==> src/rtl/pipeline_stall_controller_pkg.sv <==
// ---------------------------------------------------------------------------
// pipeline_stall_controller_pkg
// Shared constants for the pipeline stall controller:
//   - if_state_t : instruction-fetch handshake FSM states
//   - NOP_INSTR  : encoding presented to IF/ID when no instruction is valid
// ---------------------------------------------------------------------------
package pipeline_stall_controller_pkg;

    typedef enum logic [1:0] {
        I_IDLE    = 2'd0,
        I_REQ     = 2'd1,
        I_HOLD    = 2'd2,
        I_DISCARD = 2'd3
    } if_state_t;

    localparam logic [31:0] NOP_INSTR = 32'h0000_0000;

endpackage

==> src/rtl/pipeline_stall_controller_fetch_buffer_fsm.sv <==
// ---------------------------------------------------------------------------
// fetch_buffer_fsm
// Instruction-fetch handshake FSM plus a one-entry fetch buffer.
// Ports:
//   clock, reset_n       : clock, asynchronous active-low reset
//   imem_ack, imem_rdata : instruction memory response
//   if_id_we             : IF/ID register is loading this cycle
//   flush_taken          : redirect accepted this cycle
//   imem_req             : fetch request (held until ack)
//   if_instr, if_instr_valid : instruction offered to IF/ID
//   if_stall             : IF cannot supply an instruction this cycle
//   in_idle              : FSM is in its post-reset idle state
// ---------------------------------------------------------------------------
module fetch_buffer_fsm
    import pipeline_stall_controller_pkg::*;
(
    input  logic        clock,
    input  logic        reset_n,
    input  logic        imem_ack,
    input  logic [31:0] imem_rdata,
    input  logic        if_id_we,
    input  logic        flush_taken,
    output logic        imem_req,
    output logic [31:0] if_instr,
    output logic        if_instr_valid,
    output logic        if_stall,
    output logic        in_idle
);

    if_state_t   state_reg, state_next;
    logic [31:0] buf_reg, buf_next;

    always_ff @(posedge clock or negedge reset_n) begin
        if (!reset_n) begin
            state_reg <= I_IDLE;
            buf_reg   <= NOP_INSTR;
        end else begin
            state_reg <= state_next;
            buf_reg   <= buf_next;
        end
    end

    // Kept as plain decodes of the state register so that the stall
    // resolution in the top never depends on if_id_we through this block.
    assign in_idle  = (state_reg == I_IDLE);
    assign if_stall = ((state_reg == I_REQ) && !imem_ack) || (state_reg == I_DISCARD);

    always_comb begin
        state_next     = state_reg;
        buf_next       = buf_reg;
        imem_req       = 1'b0;
        if_instr       = NOP_INSTR;
        if_instr_valid = 1'b0;
        case (state_reg)
            I_IDLE: begin
                state_next = I_REQ;
            end
            I_REQ: begin
                imem_req = 1'b1;
                if (flush_taken) begin
                    // Ack in the redirect cycle is wrong-path: drop it. Without
                    // an ack the response is still in flight and must be eaten.
                    if (!imem_ack)
                        state_next = I_DISCARD;
                end else if (imem_ack) begin
                    if (if_id_we) begin
                        if_instr       = imem_rdata;
                        if_instr_valid = 1'b1;
                    end else begin
                        buf_next   = imem_rdata;
                        state_next = I_HOLD;
                    end
                end
            end
            I_HOLD: begin
                if_instr       = buf_reg;
                if_instr_valid = !flush_taken;
                if (flush_taken) begin
                    buf_next   = NOP_INSTR;
                    state_next = I_REQ;
                end else if (if_id_we) begin
                    state_next = I_REQ;
                end
            end
            I_DISCARD: begin
                imem_req = 1'b1;
                if (imem_ack)
                    state_next = I_REQ;
            end
            default: begin
                state_next = I_IDLE;
            end
        endcase
    end

endmodule

==> src/rtl/pipeline_stall_controller.sv <==
// ---------------------------------------------------------------------------
// pipeline_stall_controller
// Turns hazard-unit stalls and memory handshakes into per-stage write
// enables / bubble controls for a 5-stage MIPS32 pipeline, owns the fetch
// FSM and counts stalled cycles.
// Ports:
//   clock, reset_n                 : clock, asynchronous active-low reset
//   id_stall, ex_stall, if_flush   : from hazard / branch logic
//   imem_req/ack/rdata, if_instr, if_instr_valid : fetch side
//   me_mem_read/write, dmem_req/ack: data memory side
//   pc_we .. me_wb_we              : pipeline register write enables
//   if_id_bubble .. me_wb_bubble   : load NOP/zero-control when written
//   clear_counters, stall_cycles   : saturating stall counter (CNT_W bits)
// ---------------------------------------------------------------------------
module pipeline_stall_controller
    import pipeline_stall_controller_pkg::*;
#(
    parameter int CNT_W = 32
) (
    input  logic             clock,
    input  logic             reset_n,
    input  logic             id_stall,
    input  logic             ex_stall,
    input  logic             if_flush,
    output logic             imem_req,
    input  logic             imem_ack,
    input  logic [31:0]      imem_rdata,
    output logic [31:0]      if_instr,
    output logic             if_instr_valid,
    input  logic             me_mem_read,
    input  logic             me_mem_write,
    output logic             dmem_req,
    input  logic             dmem_ack,
    output logic             pc_we,
    output logic             if_id_we,
    output logic             id_ex_we,
    output logic             ex_me_we,
    output logic             me_wb_we,
    output logic             if_id_bubble,
    output logic             id_ex_bubble,
    output logic             ex_me_bubble,
    output logic             me_wb_bubble,
    input  logic             clear_counters,
    output logic [CNT_W-1:0] stall_cycles
);

    logic me_stall;
    logic if_stall;
    logic in_idle;
    logic upstream_hold;
    logic flush_taken;
    logic [CNT_W-1:0] stall_cnt_reg, stall_cnt_next;

    assign dmem_req = me_mem_read | me_mem_write;
    assign me_stall = dmem_req & ~dmem_ack;

    // Any stall at ID or later freezes PC and IF/ID.
    assign upstream_hold = me_stall | ex_stall | id_stall;

    // A redirect during a later-stage stall is ignored; ID raises it again
    // once the branch operands are available.
    assign flush_taken = if_flush & ~upstream_hold;

    // Priority: the oldest stalled stage freezes everything behind it and
    // feeds a bubble into the register just after it.
    assign me_wb_we     = 1'b1;
    assign ex_me_we     = ~me_stall;
    assign id_ex_we     = ~(me_stall | ex_stall);
    assign if_id_we     = ~upstream_hold;
    assign me_wb_bubble = me_stall;
    assign ex_me_bubble = ~me_stall & ex_stall;
    assign id_ex_bubble = ~me_stall & ~ex_stall & id_stall;
    assign if_id_bubble = ~upstream_hold & (if_stall | in_idle | flush_taken);
    // A redirect loads the PC even while IF is waiting on memory.
    assign pc_we        = ~in_idle & (flush_taken | (~upstream_hold & ~if_stall));

    fetch_buffer_fsm u_fetch (
        .clock          (clock),
        .reset_n        (reset_n),
        .imem_ack       (imem_ack),
        .imem_rdata     (imem_rdata),
        .if_id_we       (if_id_we),
        .flush_taken    (flush_taken),
        .imem_req       (imem_req),
        .if_instr       (if_instr),
        .if_instr_valid (if_instr_valid),
        .if_stall       (if_stall),
        .in_idle        (in_idle)
    );

    always_comb begin
        stall_cnt_next = stall_cnt_reg;
        if (clear_counters)
            stall_cnt_next = '0;
        else if (!pc_we && !in_idle && !(&stall_cnt_reg))
            stall_cnt_next = stall_cnt_reg + {{(CNT_W-1){1'b0}}, 1'b1};
    end

    always_ff @(posedge clock or negedge reset_n) begin
        if (!reset_n)
            stall_cnt_reg <= '0;
        else
            stall_cnt_reg <= stall_cnt_next;
    end

    assign stall_cycles = stall_cnt_reg;

endmodule

==> config.mk <==
export PLATFORM = asap7
export DESIGN_NAME = pipeline_stall_controller
export DESIGN_NICKNAME = d
export VERILOG_FILES = /design/src/rtl/pipeline_stall_controller_pkg.sv /design/src/rtl/pipeline_stall_controller_fetch_buffer_fsm.sv /design/src/rtl/pipeline_stall_controller.sv
export SDC_FILE = /design/constraint.sdc
export NUM_CORES = 1
export LEC_CHECK = 0
export BUFFER_PORTS_ARGS = -buffer_cell BUFx2_ASAP7_75t_R
export CORE_ASPECT_RATIO = 1.4
export CORE_MARGIN = 1.5
export CORE_UTILIZATION = 59
export CORNER = BC
export DETAILED_ROUTE_END_ITERATION = 8
export GPL_TIMING_DRIVEN = 0
export HOLD_SLACK_MARGIN = 15.0
export PLACE_DENSITY = 0.84
export RECOVER_POWER = 100
export SLEW_MARGIN = 10
export SYNTH_ARGS = -nofsm -noshare
export SYNTH_HDL_FRONTEND = slang
export SYNTH_SLANG_ARGS = --single-unit
==> constraint.sdc <==
# times in ps, capacitances in fF
create_clock -name clock -period 618 [get_ports clock]
set_input_delay 92.7 -clock clock [delete_from_list [all_inputs] [get_ports clock]]
set_output_delay 92.7 -clock clock [all_outputs]
set_load 3 [all_outputs]
# After elaboration in Yosys (flattened, before gate mapping)
# Cells that the tools add are included.
# classes
n_addsub	1
eq_ne	12
n_mux	24
n_bitwise	21
n_reduce_logical	16
# ops
cell	count
$mux 32	9
$pmux 32 s2	2
$add 32x1->32 const B	1
$reduce_and 32->1	1
$mux 2	7
$ne 3x3->1 const B	4
$ne 2x2->1 const B	5
$reduce_and 5->1	2
$and 1x1->1	8
$pmux 2 s4	1
$not 1->1	7
$or 1x1->1	6
$logic_not 1->1	5
$eq 2x2->1 const B	2
$mux 1	4
$reduce_bool 2->1	2
$logic_and 1x1->1	3
$eq 2x1->1 const B	1
$logic_not 2->1	1
$pmux 1 s2	1
$reduce_or 2->1	1
$logic_or 1x1->1	1
# totals
regBits	66
inputBits	42
output_inout_bits	76
elab_cells	77

# Longest topological paths before layout
# Gate-level depths: netlist of the first run.
# depth
word_depth	13
depth_mapped	8

# Hierarchy
# A second synthesis of the first run with hierarchy kept.
# unflattened
cells_unflattened	466
area_unflattened_um2	65.318
# by_module_without_submodules
module	instances	cells_per_inst	area_per_inst_um2	seq_area_each_um2
fetch_buffer_fsm	1	245	36.188	12.889
pipeline_stall_controller	1	221	29.131	12.131

# Worst setup path after synthesis of the first run
# No wires, ideal clock.
# synth_path
path_type	input to output
startpoint	input port me_mem_read
endpoint	output port if_instr[22]
arrival_time_ps	254.7
slack_ps	270.6
cell_stages	8
n_path_buf	2
cell_sequence	NOR2x1 INVx2 AO21x1 BUFx2 INVx1 AND3x1 BUFx2 AO32x1
# synth_via
elab_chain_cells	8
word_cells_on_any_way	10
classes_between	4 x mux; 6 x bitwise
# synth_lines
item	line_no	rtl
from (decl)	pipeline_stall_controller.sv:30	input logic me_mem_read,
$or 1x1->1	pipeline_stall_controller.sv:54	assign dmem_req = me_mem_read | me_mem_write;
via dmem_req	pipeline_stall_controller.sv:32	output logic dmem_req,
$and 1x1->1	pipeline_stall_controller.sv:55	assign me_stall = dmem_req & ~dmem_ack;
$or 1x1->1 (2 in a row)	pipeline_stall_controller.sv:58	assign upstream_hold = me_stall | ex_stall | id_stall;
$not 1->1	-	
via if_id_we	pipeline_stall_controller.sv:35	output logic if_id_we,
$and 1x1->1	pipeline_stall_controller.sv:62	assign flush_taken = if_flush & ~upstream_hold;
$mux 32	pipeline_stall_controller_fetch_buffer_fsm.sv:60	if (flush_taken) begin
$pmux 32 s2	pipeline_stall_controller_fetch_buffer_fsm.sv:54	case (state_reg)
to (decl)	pipeline_stall_controller.sv:28	output logic [31:0] if_instr,
# The timed path passes the listed nets, and every way through them passes these cells.

# Worst setup path in the final report of the first run
# layout_path
startpoint	input port me_mem_read
endpoint	output port if_instr[5]
# layout_via
elab_chain_cells	8
word_cells_on_any_way	10
classes_between	4 x mux; 6 x bitwise
# layout_lines
item	line_no
$or 1x1->1 *	pipeline_stall_controller.sv:54
$and 1x1->1 *	pipeline_stall_controller.sv:55
$or 1x1->1 * (2 in a row)	pipeline_stall_controller.sv:58
$mux 32 / $not 1->1 (equally long branches)	pipeline_stall_controller_fetch_buffer_fsm.sv:66, pipeline_stall_controller.sv:62
$mux 32 / $and 1x1->1 (equally long branches)	pipeline_stall_controller_fetch_buffer_fsm.sv:65, pipeline_stall_controller.sv:62
$mux 32 *	pipeline_stall_controller_fetch_buffer_fsm.sv:60
$pmux 32 s2 *	pipeline_stall_controller_fetch_buffer_fsm.sv:54
# Mark *: on every way between the ends. The rest lies on a longest branch, timed or not.

==> results.md, run 1 <==
* HPWL after DPL at 1260 µm
* CTS Root Cell: BUFx4
* Dpl cell area at 75.6 µm²
* Largest family of logic cells by synthesized area: simple AND/OR/NAND/NOR gates
* Syn Std Cell Area at 61.9 µm²
* Postcts setup bufs at 0
* DR vias at 5,662
* FF-to-FF path depth at 8
* Pwr dens at around 7900 nW/µm²
* Design area at 76.9 µm²
* Drt pass-1 iters at 4
* Max cap viols at 0
* Final WL at ~1600 µm
* Final Non-Filler Cells at 752
* Clock sink count at 66
* P_int at 0.000354 W
* Max-slew violation count at 0
* Simple-gate share of the synthesized area at 26.6%
* Largest net degree at the start of global routing at 67
* Net Sw Power at 0.000257 W
* Cells after Synth at ~470
* Final Hold Viols at 0
* Top post-synthesis cells by area: DFFASRHQNx1 (40%), AND5x1 (7.4%), AO32x1 (6.6%)
* Post-route antenna net violation count at 0
* Sequential share of the synthesized area at roughly 40%
* Placed cells at 736
* Worst-path clk slew at 16 ps
* Final setup vio count at 0
* Xor-xnor portion of the synthesized cell area at 0%
* Hold Crit Depth at 1
* Most frequent cells in the layout: BUFx2 (159), INVx1 (80), TIEHIx1 (67)
* DRC errors left at 0
* Placeable core region at 103 µm²
* Layout area overhead at 24.2%
* Initial DRC count at 205
* Max frequency at 2610 MHz
* Asr flop ratio synth at 100%
* #FFs+latches synth at 66
* Die width at between 10 and 15 µm
* Sw frac at between 40% and 50%
* First-pass GRT wire length at ~2600 µm
* VDD IR-drop max at 2.10 mV
* Total power at 0.000611 W
* Worst slew margin at 32.1%
* CP Capture Type: primary output
* Post-DR vias/cell at about 7.5
* Clock network power share at a little under a fifth
* Fin crit period at between 300 and 400 ps
* Worst-path fanout max at 10
* GP Congestion at 0.602
* Synth top area share at 40.4%
* GR Overflow Total at 0
* Worst setup SP type: input pin
* Sequential fraction of design power at 32.7%
* Post-synthesis compound-gate area fraction at 21.5%
* Warning count from the yosys run at 1
* Ant diodes at 0
* Crit-path cells: BUFx2 > NOR2x1 > INVx1 > AO21x1 > BUFx2 > INVx1 > AND3x1 > BUFx2 > AO32x1 > BUFx2
* Crit path DAT at 290 ps
* Ports at 118
* Adder-cell share of the synthesized area at 0%
* CP max stage delay at 30 ps
* Routed wirelength normalized by instance count at roughly 2.2 µm
* Port-buffer cells at 114
* Die height at 15.1 µm
* Outcome: finished, final reports clean
* Primary FF master, synth: DFFASRHQNx1
* Clock Latency Late Sink at 47 ps
* Num rows at 44
* Vias in the first global route at 5,259
* Worst hold path type: reg -> reg
* WP data required at 525 ps
* Library cells used by synthesis at 36
* Bufs on Longest Clock Path at 2
* Most common cell after layout, fill and taps aside: BUFx2
* Starting Density at 60.3%
* Fill count at 586
* Hold-fix buffer count after cts at 0
* Tightest Pin Transition at roughly 220 ps
* Kind of critical path: in -> out
* Resize count post-CTS at 0
* Yosys top cell by area: DFFASRHQNx1
* H-tree depth at 3
* Comb power frac at 48.7%
* Post-Syn Area per Cell at between 0.1 and 0.15 µm²
* Fraction of layout cells with a size suffix above 1 at 30.7%
* Leak pwr at roughly 37 nW
* Tcrit/Tclk final at 62.0%
* Die area at 176 µm²
* Post-Route Skew at 2.39 ps
* CTS tree: built
* Slowest stage cell, crit path: AND3x1
* Fin nets at 701
* CP dominant cell by count: BUFx2
* GRT Overall Usage at 11.2%
* TritonCTS Buffers at 9
* RSZ-0062 raised after global routing: false
* Setup TNS at 0 ps
-- metal layers --
layer,vias to the layer above,wire length (µm),track usage [%],part of all wire (%)
M7,-,0,0,0
M3,533,857,23.8,52
M6,0,0,0,0
M1,2052,-,-,-
M5,0,89,4.53,5.4
M2,2976,471,21.9,29
M4,101,219,4.21,13
-- per-stage QoR --
step	util, %	hold WS [ps]	setup WS [ps]
2_1_floorplan	-	41.4	271
3_3_place_gp	73.7	45.0	244
3_5_place_dp	73.7	46.1	243
4_1_cts	75.3	46.3	243
5_1_grt	74.9	48.3	229
6_report	74.9	46.6	235
-- final cells by class --
type	count	area, µm²	area share (%)
inverters	80	3.50	4.55
repair buffers	114	8.31	10.8
clock inverters	4	0.306	0.398
flip-flops and latches	66	25.0	32.5
plain buffers	44	3.22	4.19
clock buffers	12	1.30	1.69
well taps	88	2.57	3.34
multi-input cells	277	29.7	38.7
tie cells	67	2.93	3.81
-- cell families after synthesis --
group,after synthesis
other cells,1
flops,66
compound gates,114
buf+inv,124
simple gates,163
-- cell usage after synthesis, types with 3 or more instances --
cell	instances
AND3x1	16
AOI211x1	4
NOR3x1	5
AND4x1	6
OR3x1	25
AO32x1	35
OA22x2	3
AOI22x1	5
INVx1	79
OR5x1	9
AO21x1	44
AO31x2	3
BUFx3	3
AND5x1	39
NOR2x1	26
BUFx2	37
OR4x1	17
NAND2x1	4
OA21x2	5
AND2x2	6
BUFx6f	4
OR2x2	7
OA211x2	3
AO221x1	4
DFFASRHQNx1	66
-- critical path, delay by kind of cell --
kind | cells | cell delay (ps)
buf+inv | 6 | 114
compound gates | 2 | 41
simple gates | 2 | 39
-- path summary, 6_finish.rpt --
path                                               from                         endpoint  slack (ps)
max in group asynchronous                       reset_n  u_fetch.buf_reg[31]$_DFFE_PN0P_         489
max                                         me_mem_read                      if_instr[5]         235
min reg2reg                stall_cycles[11]$_DFFE_PN0P_     stall_cycles[11]$_DFFE_PN0P_          47
max reg2reg                 stall_cycles[1]$_DFFE_PN0P_     stall_cycles[19]$_DFFE_PN0P_         338
min in group asynchronous                       reset_n     stall_cycles[18]$_DFFE_PN0P_          86
min                        stall_cycles[11]$_DFFE_PN0P_     stall_cycles[11]$_DFFE_PN0P_          47
-- power groups by stage --
| stage | Clock, W | Sequential (W) | Combinational [W] |
|---|---|---|---|
| 2_1_floorplan | 0 | 0.000201 | 0.000232 |
| 3_3_place_gp | 0 | 0.000203 | 0.000291 |
| 3_5_place_dp | 0 | 0.000203 | 0.000294 |
| 4_1_cts | 0.000114 | 0.000200 | 0.000296 |
| 5_1_grt | 0.000119 | 0.000201 | 0.000309 |
| 6_report | 0.000114 | 0.000200 | 0.000297 |
Note: power is estimated with default switching activity, not from simulation.
==> run 2, diff against run 1 <==
Settings changed: CORE_UTILIZATION 59 to 55, PLACE_DENSITY 0.84 to 0.79.
Clock period 618 ps to 380 ps, I/O delays scaled along.
==> results.md, run 2 (synthesized netlist as in run 1, its figures left out) <==
* Port-buffer cells at 114 (unchanged)
* Slowest stage cell, crit path: DFFASRHQNx1
* Max-slew violation count at 0 (unchanged)
* WP data required at 323 ps (-202 ps)
* Final Non-Filler Cells at 756 (+0.53%)
* VDD IR-drop max at 3.36 mV (+60%)
* Ports at 118 (unchanged)
* Worst slew margin at 24.6% (-7.5 points)
* Layout area overhead at 24.7%
* Worst Min Path Start: imem_rdata[18]
* M4 usage at 4.18% (-0.033 points)
* Most common cell after layout, fill and taps aside: BUFx2
* Most frequent cells in the layout: BUFx2 (160), INVx1 (80), TIEHIx1 (67)
* HPWL after DPL at 1280 µm (+1.7%)
* Tcrit/Tclk final at 86.6%
* CTS tree: built
* CTS Root Cell: BUFx4
* M3 GRT Util at 23.6% (-0.22 points)
* Placeable core region at 111 µm² (+7.8%)
* Post-Route Skew at 3.09 ps (+0.696 ps)
* Post-DR vias/cell at 7.55 (+0.31%)
* Fin nets at 701 (unchanged)
* Postcts setup bufs at 0 (unchanged)
* R2R Setup Slk at 101 ps (-237 ps)
* Kind of critical path: reg -> out
* GP Congestion at 0.578 (-3.9%)
* Die width at 12.0 µm (+2.7%)
* Initial DRC count at 252 (+23%)
* Design area at 77.2 µm² (+0.40%)
* Final Hold Viols at 0 (unchanged)
* Largest net degree at the start of global routing at 67 (unchanged)
* Ant diodes at 0 (unchanged)
* Worst hold path type: in -> reg
* GRT Overall Usage at 10.9% (-0.37 points)
* DR vias at 5,710 (+0.85%)
* Final worst setup slack at 50.8 ps (-184 ps)
* Max cap viols at 0 (unchanged)
* FF-to-FF path depth at 8 (unchanged)
* Clock Latency Late Sink at 46 ps (about the same)
* Final WL at 1660 µm (+1.5%)
* Bufs on Longest Clock Path at 2 (unchanged)
* Post-route antenna net violation count at 0 (unchanged)
* CP max stage delay at 40 ps (+9 ps)
* RR Endpoint: stall_cycles[19]$_DFFE_PN0P_
* CP dominant cell by count: BUFx2
* Fin crit period at 329 ps
* Max frequency at ~3000 MHz
* Worst-path fanout max at 10 (unchanged)
* GR Overflow Total at 0 (unchanged)
* Outcome: finished, final reports clean
* Hold-fix buffer count after cts at 0 (unchanged)
* DRC errors left at 0 (unchanged)
* Die area at 186 µm² (+5.6%)
* RSZ-0062 raised after global routing: false
* Hold EP: u_fetch.buf_reg[18]$_DFFE_PN0P_
* Final setup vio count at 0 (unchanged)
* Fraction of layout cells with a size suffix above 1 at 30.7% (unchanged)
* Drt pass-1 iters at 4 (unchanged)
* Leak pwr at 37.4 nW (+0.50%)
* Die height at 15.6 µm (+2.9%)
* Dpl cell area at 75.8 µm² (+0.15%)
* Resize count post-CTS at 0 (unchanged)
* Worst reg2reg startpoint: stall_cycles[1]$_DFFE_PN0P_
* Routed wirelength normalized by instance count at 2.20 µm (+0.99%)
* Hold Crit Depth at 3 (+2)
* Crit path DAT at 272 ps (-18 ps)
* Pwr dens at 13,100 nW/µm² (+65%)
* First-pass GRT wire length at 2630 µm (+1.9%)
* Crit-path cells: BUFx2 > INVx1 > AND3x1 > AND3x1 > BUFx2 > AO32x1 > BUFx2
* Worst-path clk slew at 17 ps (about the same)
* Clock sink count at 66 (unchanged)
* Placed cells at 740 (+0.54%)
* TritonCTS Buffers at 9 (unchanged)
* GRT Max-Usage Layer: M3
* Setup TNS at 0 ps (unchanged)
* Tightest Pin Transition at 241 ps (+23.9 ps)
* CP Capture Type: primary output
* Dpl ws at 75.2 ps (-168 ps)
* M2 Use GR at 21.1% (-0.83 points)
* Num rows at 46 (+4.5%)
* Vias in the first global route at 5,348 (+1.7%)
* Starting Density at 55.9% (-4.4 points)
* H-tree depth at 3 (unchanged)
* Worst setup SP type: register
==> run 2: changes by cell type in the layout (fill, tap and decap cells not counted) <==
cell / delta
BUFx2: +1
BUFx8: +2
INVx3: -2
INVx4: -1
==> run 2: per-stage QoR <==
step,util (%),power [W],hold WS [ps]
floorplan,-,0.000705,40.1
global placement,68.5,0.000806,45.7
detailed placement,68.5,0.000811,46.5
CTS,70.1,0.00101,36.2
global route,69.7,0.00104,35.0
finish,69.7,0.00101,37.1
==> run 2: worst max-delay path by stage <==
stage / from / to / slack, ps
after global routing: u_fetch.state_reg[0]$_DFFE_PN0P_ / if_instr[8] / 43
final: u_fetch.state_reg[0]$_DFFE_PN0P_ / if_instr[5] / 51
after detailed placement: ex_stall / if_instr[20] / 75
after global placement: ex_stall / if_instr[22] / 76
after CTS: u_fetch.state_reg[0]$_DFFE_PN0P_ / if_instr[20] / 54
after floorplan: me_mem_read / if_instr[22] / 104
==> run 2: per-layer routing <==
metal	vias up	wire length [µm]
M1	2052	-
M5	0	70
M6	0	0
M7	-	0
M2	3054	500
M3	527	877
M4	77	213
==> run 2: worst max-delay path, delay by kind of cell, from the launching register on <==
kind                   cells  cell delay [ps]
AO/OA/AOI/OAI              1               20
buffers and inverters      4               99
flip-flops                 1               40
AND/OR/NAND/NOR            2               63
==> run 2: final cells by class <==
class / instances / area [µm²]
tie: 67 / 2.93
clock inverter: 1 / 0.0729
sequential: 66 / 25.0
fill: 648 / 33.5
timing repair buffer: 114 / 8.31
clock buffer: 15 / 1.72
tap: 92 / 2.68
multi-input combinational: 277 / 29.7
inverter: 80 / 3.50
buffer: 44 / 3.22
==> run 2: where the power goes <==
group / switching, W / leakage, nW / internal, W
sequential: 0.0000245 / 7.07 / 0.000301
clock: 0.0000923 / 1.40 / 0.000109
combinational: 0.000294 / 28.9 / 0.000189
total: 0.000411 / 37.4 / 0.000599
==> run 3, diff against run 2 <==
==> constraint.sdc (replaced) <==
# times in ps, capacitances in fF
create_clock -name clock -period 380 [get_ports clock]
set_input_delay 0 -clock clock [delete_from_list [all_inputs] [get_ports clock]]
set_output_delay 0 -clock clock [all_outputs]
set_load 3 [all_outputs]
==> results.md, run 3 (synthesized netlist as in run 1, its figures left out) <==
* HPWL after DPL at 1280 µm (unchanged)
* Worst setup SP type: register
* Final WL at 1880 µm (+13%)
* Pwr dens at 12,500 nW/µm² (-4.7%)
* Num rows at 46 (unchanged)
* CTS Root Cell: BUFx4
* CTS tree: built
* FF-to-FF path depth at 8 (unchanged)
* Worst Min Path Start: imem_rdata[6]
* DRC errors left at 0 (unchanged)
* GP Congestion at 0.578 (unchanged)
* Final Hold Viols at 0 (unchanged)
* DR vias at 6,416 (+12%)
* Initial DRC count at 263 (+4.4%)
* FF/Latch Area at 25.0 µm² (unchanged)
* Clock sink count at 66 (unchanged)
* Die width at 12.0 µm (unchanged)
* Post-route antenna net violation count at 0 (unchanged)
* Post-Route Skew at 3.47 ps (+0.378 ps)
* Final worst setup slack at 99.9 ps (+49.1 ps)
* Crit path DAT at 313 ps (+41 ps)
* Largest net degree at the start of global routing at 63 (-6.0%)
* Port-buffer cells at 114 (unchanged)
* GR Overflow Total at 0 (unchanged)
* Fin crit period at 280 ps (-49.1 ps)
* Ports at 118 (unchanged)
* Die height at 15.6 µm (unchanged)
* Hold Crit Depth at 6 (+3)
* Final setup vio count at 0 (unchanged)
* Dpl ws at 133 ps (+58.1 ps)
* Leak pwr at 43.2 nW (+15%)
* Placeable core region at 111 µm² (unchanged)
* Critical path startpoint: stall_cycles[1]$_DFFE_PN0P_
* Starting Density at 55.9% (unchanged)
* Max frequency at 3570 MHz (+18%)
* Tcrit/Tclk final at 73.7% (-13 points)
* Drt pass-1 iters at 4 (unchanged)
* Vias in the first global route at 6,092 (+14%)
* Max cap viols at 0 (unchanged)
* RSZ-0062 raised after global routing: false
* TritonCTS Buffers at 9 (unchanged)
* Worst reg2reg startpoint: stall_cycles[1]$_DFFE_PN0P_
* Ant diodes at 0 (unchanged)
* Worst hold path type: in -> reg
* Max-slew violation count at 0 (unchanged)
* Worst-path clk slew at 18 ps (about the same)
* Most frequent cells in the layout: BUFx2 (280), INVx1 (80), TIEHIx1 (67)
* Worst-path fanout max at 10 (unchanged)
* H-tree depth at 3 (unchanged)
* VDD IR-drop max at 4.10 mV (+22%)
* Layout area overhead at 38.9%
* Most common cell after layout, fill and taps aside: BUFx2
* Fin nets at 821 (+17%)
* Routed wirelength normalized by instance count at 2.14 µm (-2.6%)
* Clock Latency Late Sink at 47 ps (about the same)
* Multi-input gate area at 29.7 µm² (unchanged)
* Worst slew margin at 65.8% (+41 points)
* Bufs on Longest Clock Path at 2 (unchanged)
* Outcome: finished, final reports clean
* Final Non-Filler Cells at 876 (+16%)
* CP Capture Type: register
* Kind of critical path: reg -> reg
* Fill count at 551 (-15%)
* Dpl cell area at 75.8 µm² (unchanged)
* Fraction of layout cells with a size suffix above 1 at 41.3% (+11 points)
* First-pass GRT wire length at 2940 µm (+12%)
* Setup TNS at 0 ps (unchanged)
* Post-DR vias/cell at 7.32 (-3.0%)
* GRT Overall Usage at 12.1% (+1.3 points)
* Tightest Pin Transition at 109 ps (-132 ps)
* Design area at 85.9 µm² (+11%)
* Total power at 0.00107 W (+6.2%)
* Die area at 186 µm² (unchanged)
* Placed cells at 740 (unchanged)
* WP data required at 413 ps (+90 ps)
[run 3: cell count changes in the layout (fill, tap and decap cells not counted), sizes merged]
| cell | change |
|---|---|
| BUF | +120 |
[run 3: cell type report]
class,instances,area share [%]
clock buffer,15,2.00
buffer,44,3.75
timing repair buffer,234,19.9
multi-input combinational,277,34.6
tie,67,3.41
tap,92,3.12
clock inverter,1,0.0848
sequential,66,29.1
inverter,80,4.07
[run 3: routing by layer]
layer | vias to the layer above | track usage [%] | wire length, µm
M4 | 102 | 4.38 | 247
M5 | 0 | 4.23 | 90
M2 | 3388 | 22.6 | 506
M1 | 2292 | - | -
M6 | 0 | 0 | 0
M7 | - | 0 | 0
M3 | 634 | 27.4 | 1030
[run 3: what timing repair did]
| item | in CTS | in global routing |
|---|---|---|
| hold buffers | 114 | 5 |
| endpoints found under the hold margin | 117 | 28 |
| resized for setup | 0 | 0 |
| setup buffers | 0 | 0 |
| endpoints found under the setup margin | 0 | 0 |
[run 3: report_power, final]
group	switching (W)	leakage, nW	internal [W]
Sequential	0.0000244	7.07	0.000300
Clock	0.0000944	1.40	0.000109
Combinational	0.000314	34.7	0.000230
Total	0.000433	43.2	0.000639
[run 3: path summary, 6_finish.rpt]
path                       slack, ps                         endpoint
max reg2reg                      100     stall_cycles[19]$_DFFE_PN0P_
min                               15   u_fetch.buf_reg[6]$_DFFE_PN0P_
min reg2reg                       47     stall_cycles[11]$_DFFE_PN0P_
max                              100     stall_cycles[19]$_DFFE_PN0P_
min in group asynchronous         21     stall_cycles[11]$_DFFE_PN0P_
max in group asynchronous        259  u_fetch.buf_reg[26]$_DFFE_PN0P_
[run 3: metrics by stage]
stage | hold slack [ps] | utilization (%)
after CTS | 15.1 | 77.6
after global placement | 29.7 | 68.5
after floorplan | -16.9 | -
after global routing | 15.9 | 77.6
after detailed placement | 30.0 | 68.5
final | 15.2 | 77.6
[run 3: worst max-delay path, cell delays in order, from the launching register on]
cell and delay (ps):
DFFASRHQNx1 39, BUFx2 23, OR5x1 31, BUFx2 24, OR3x1 28, OR3x1 35
BUFx2 30, AO21x1 34, AOI22x1 17
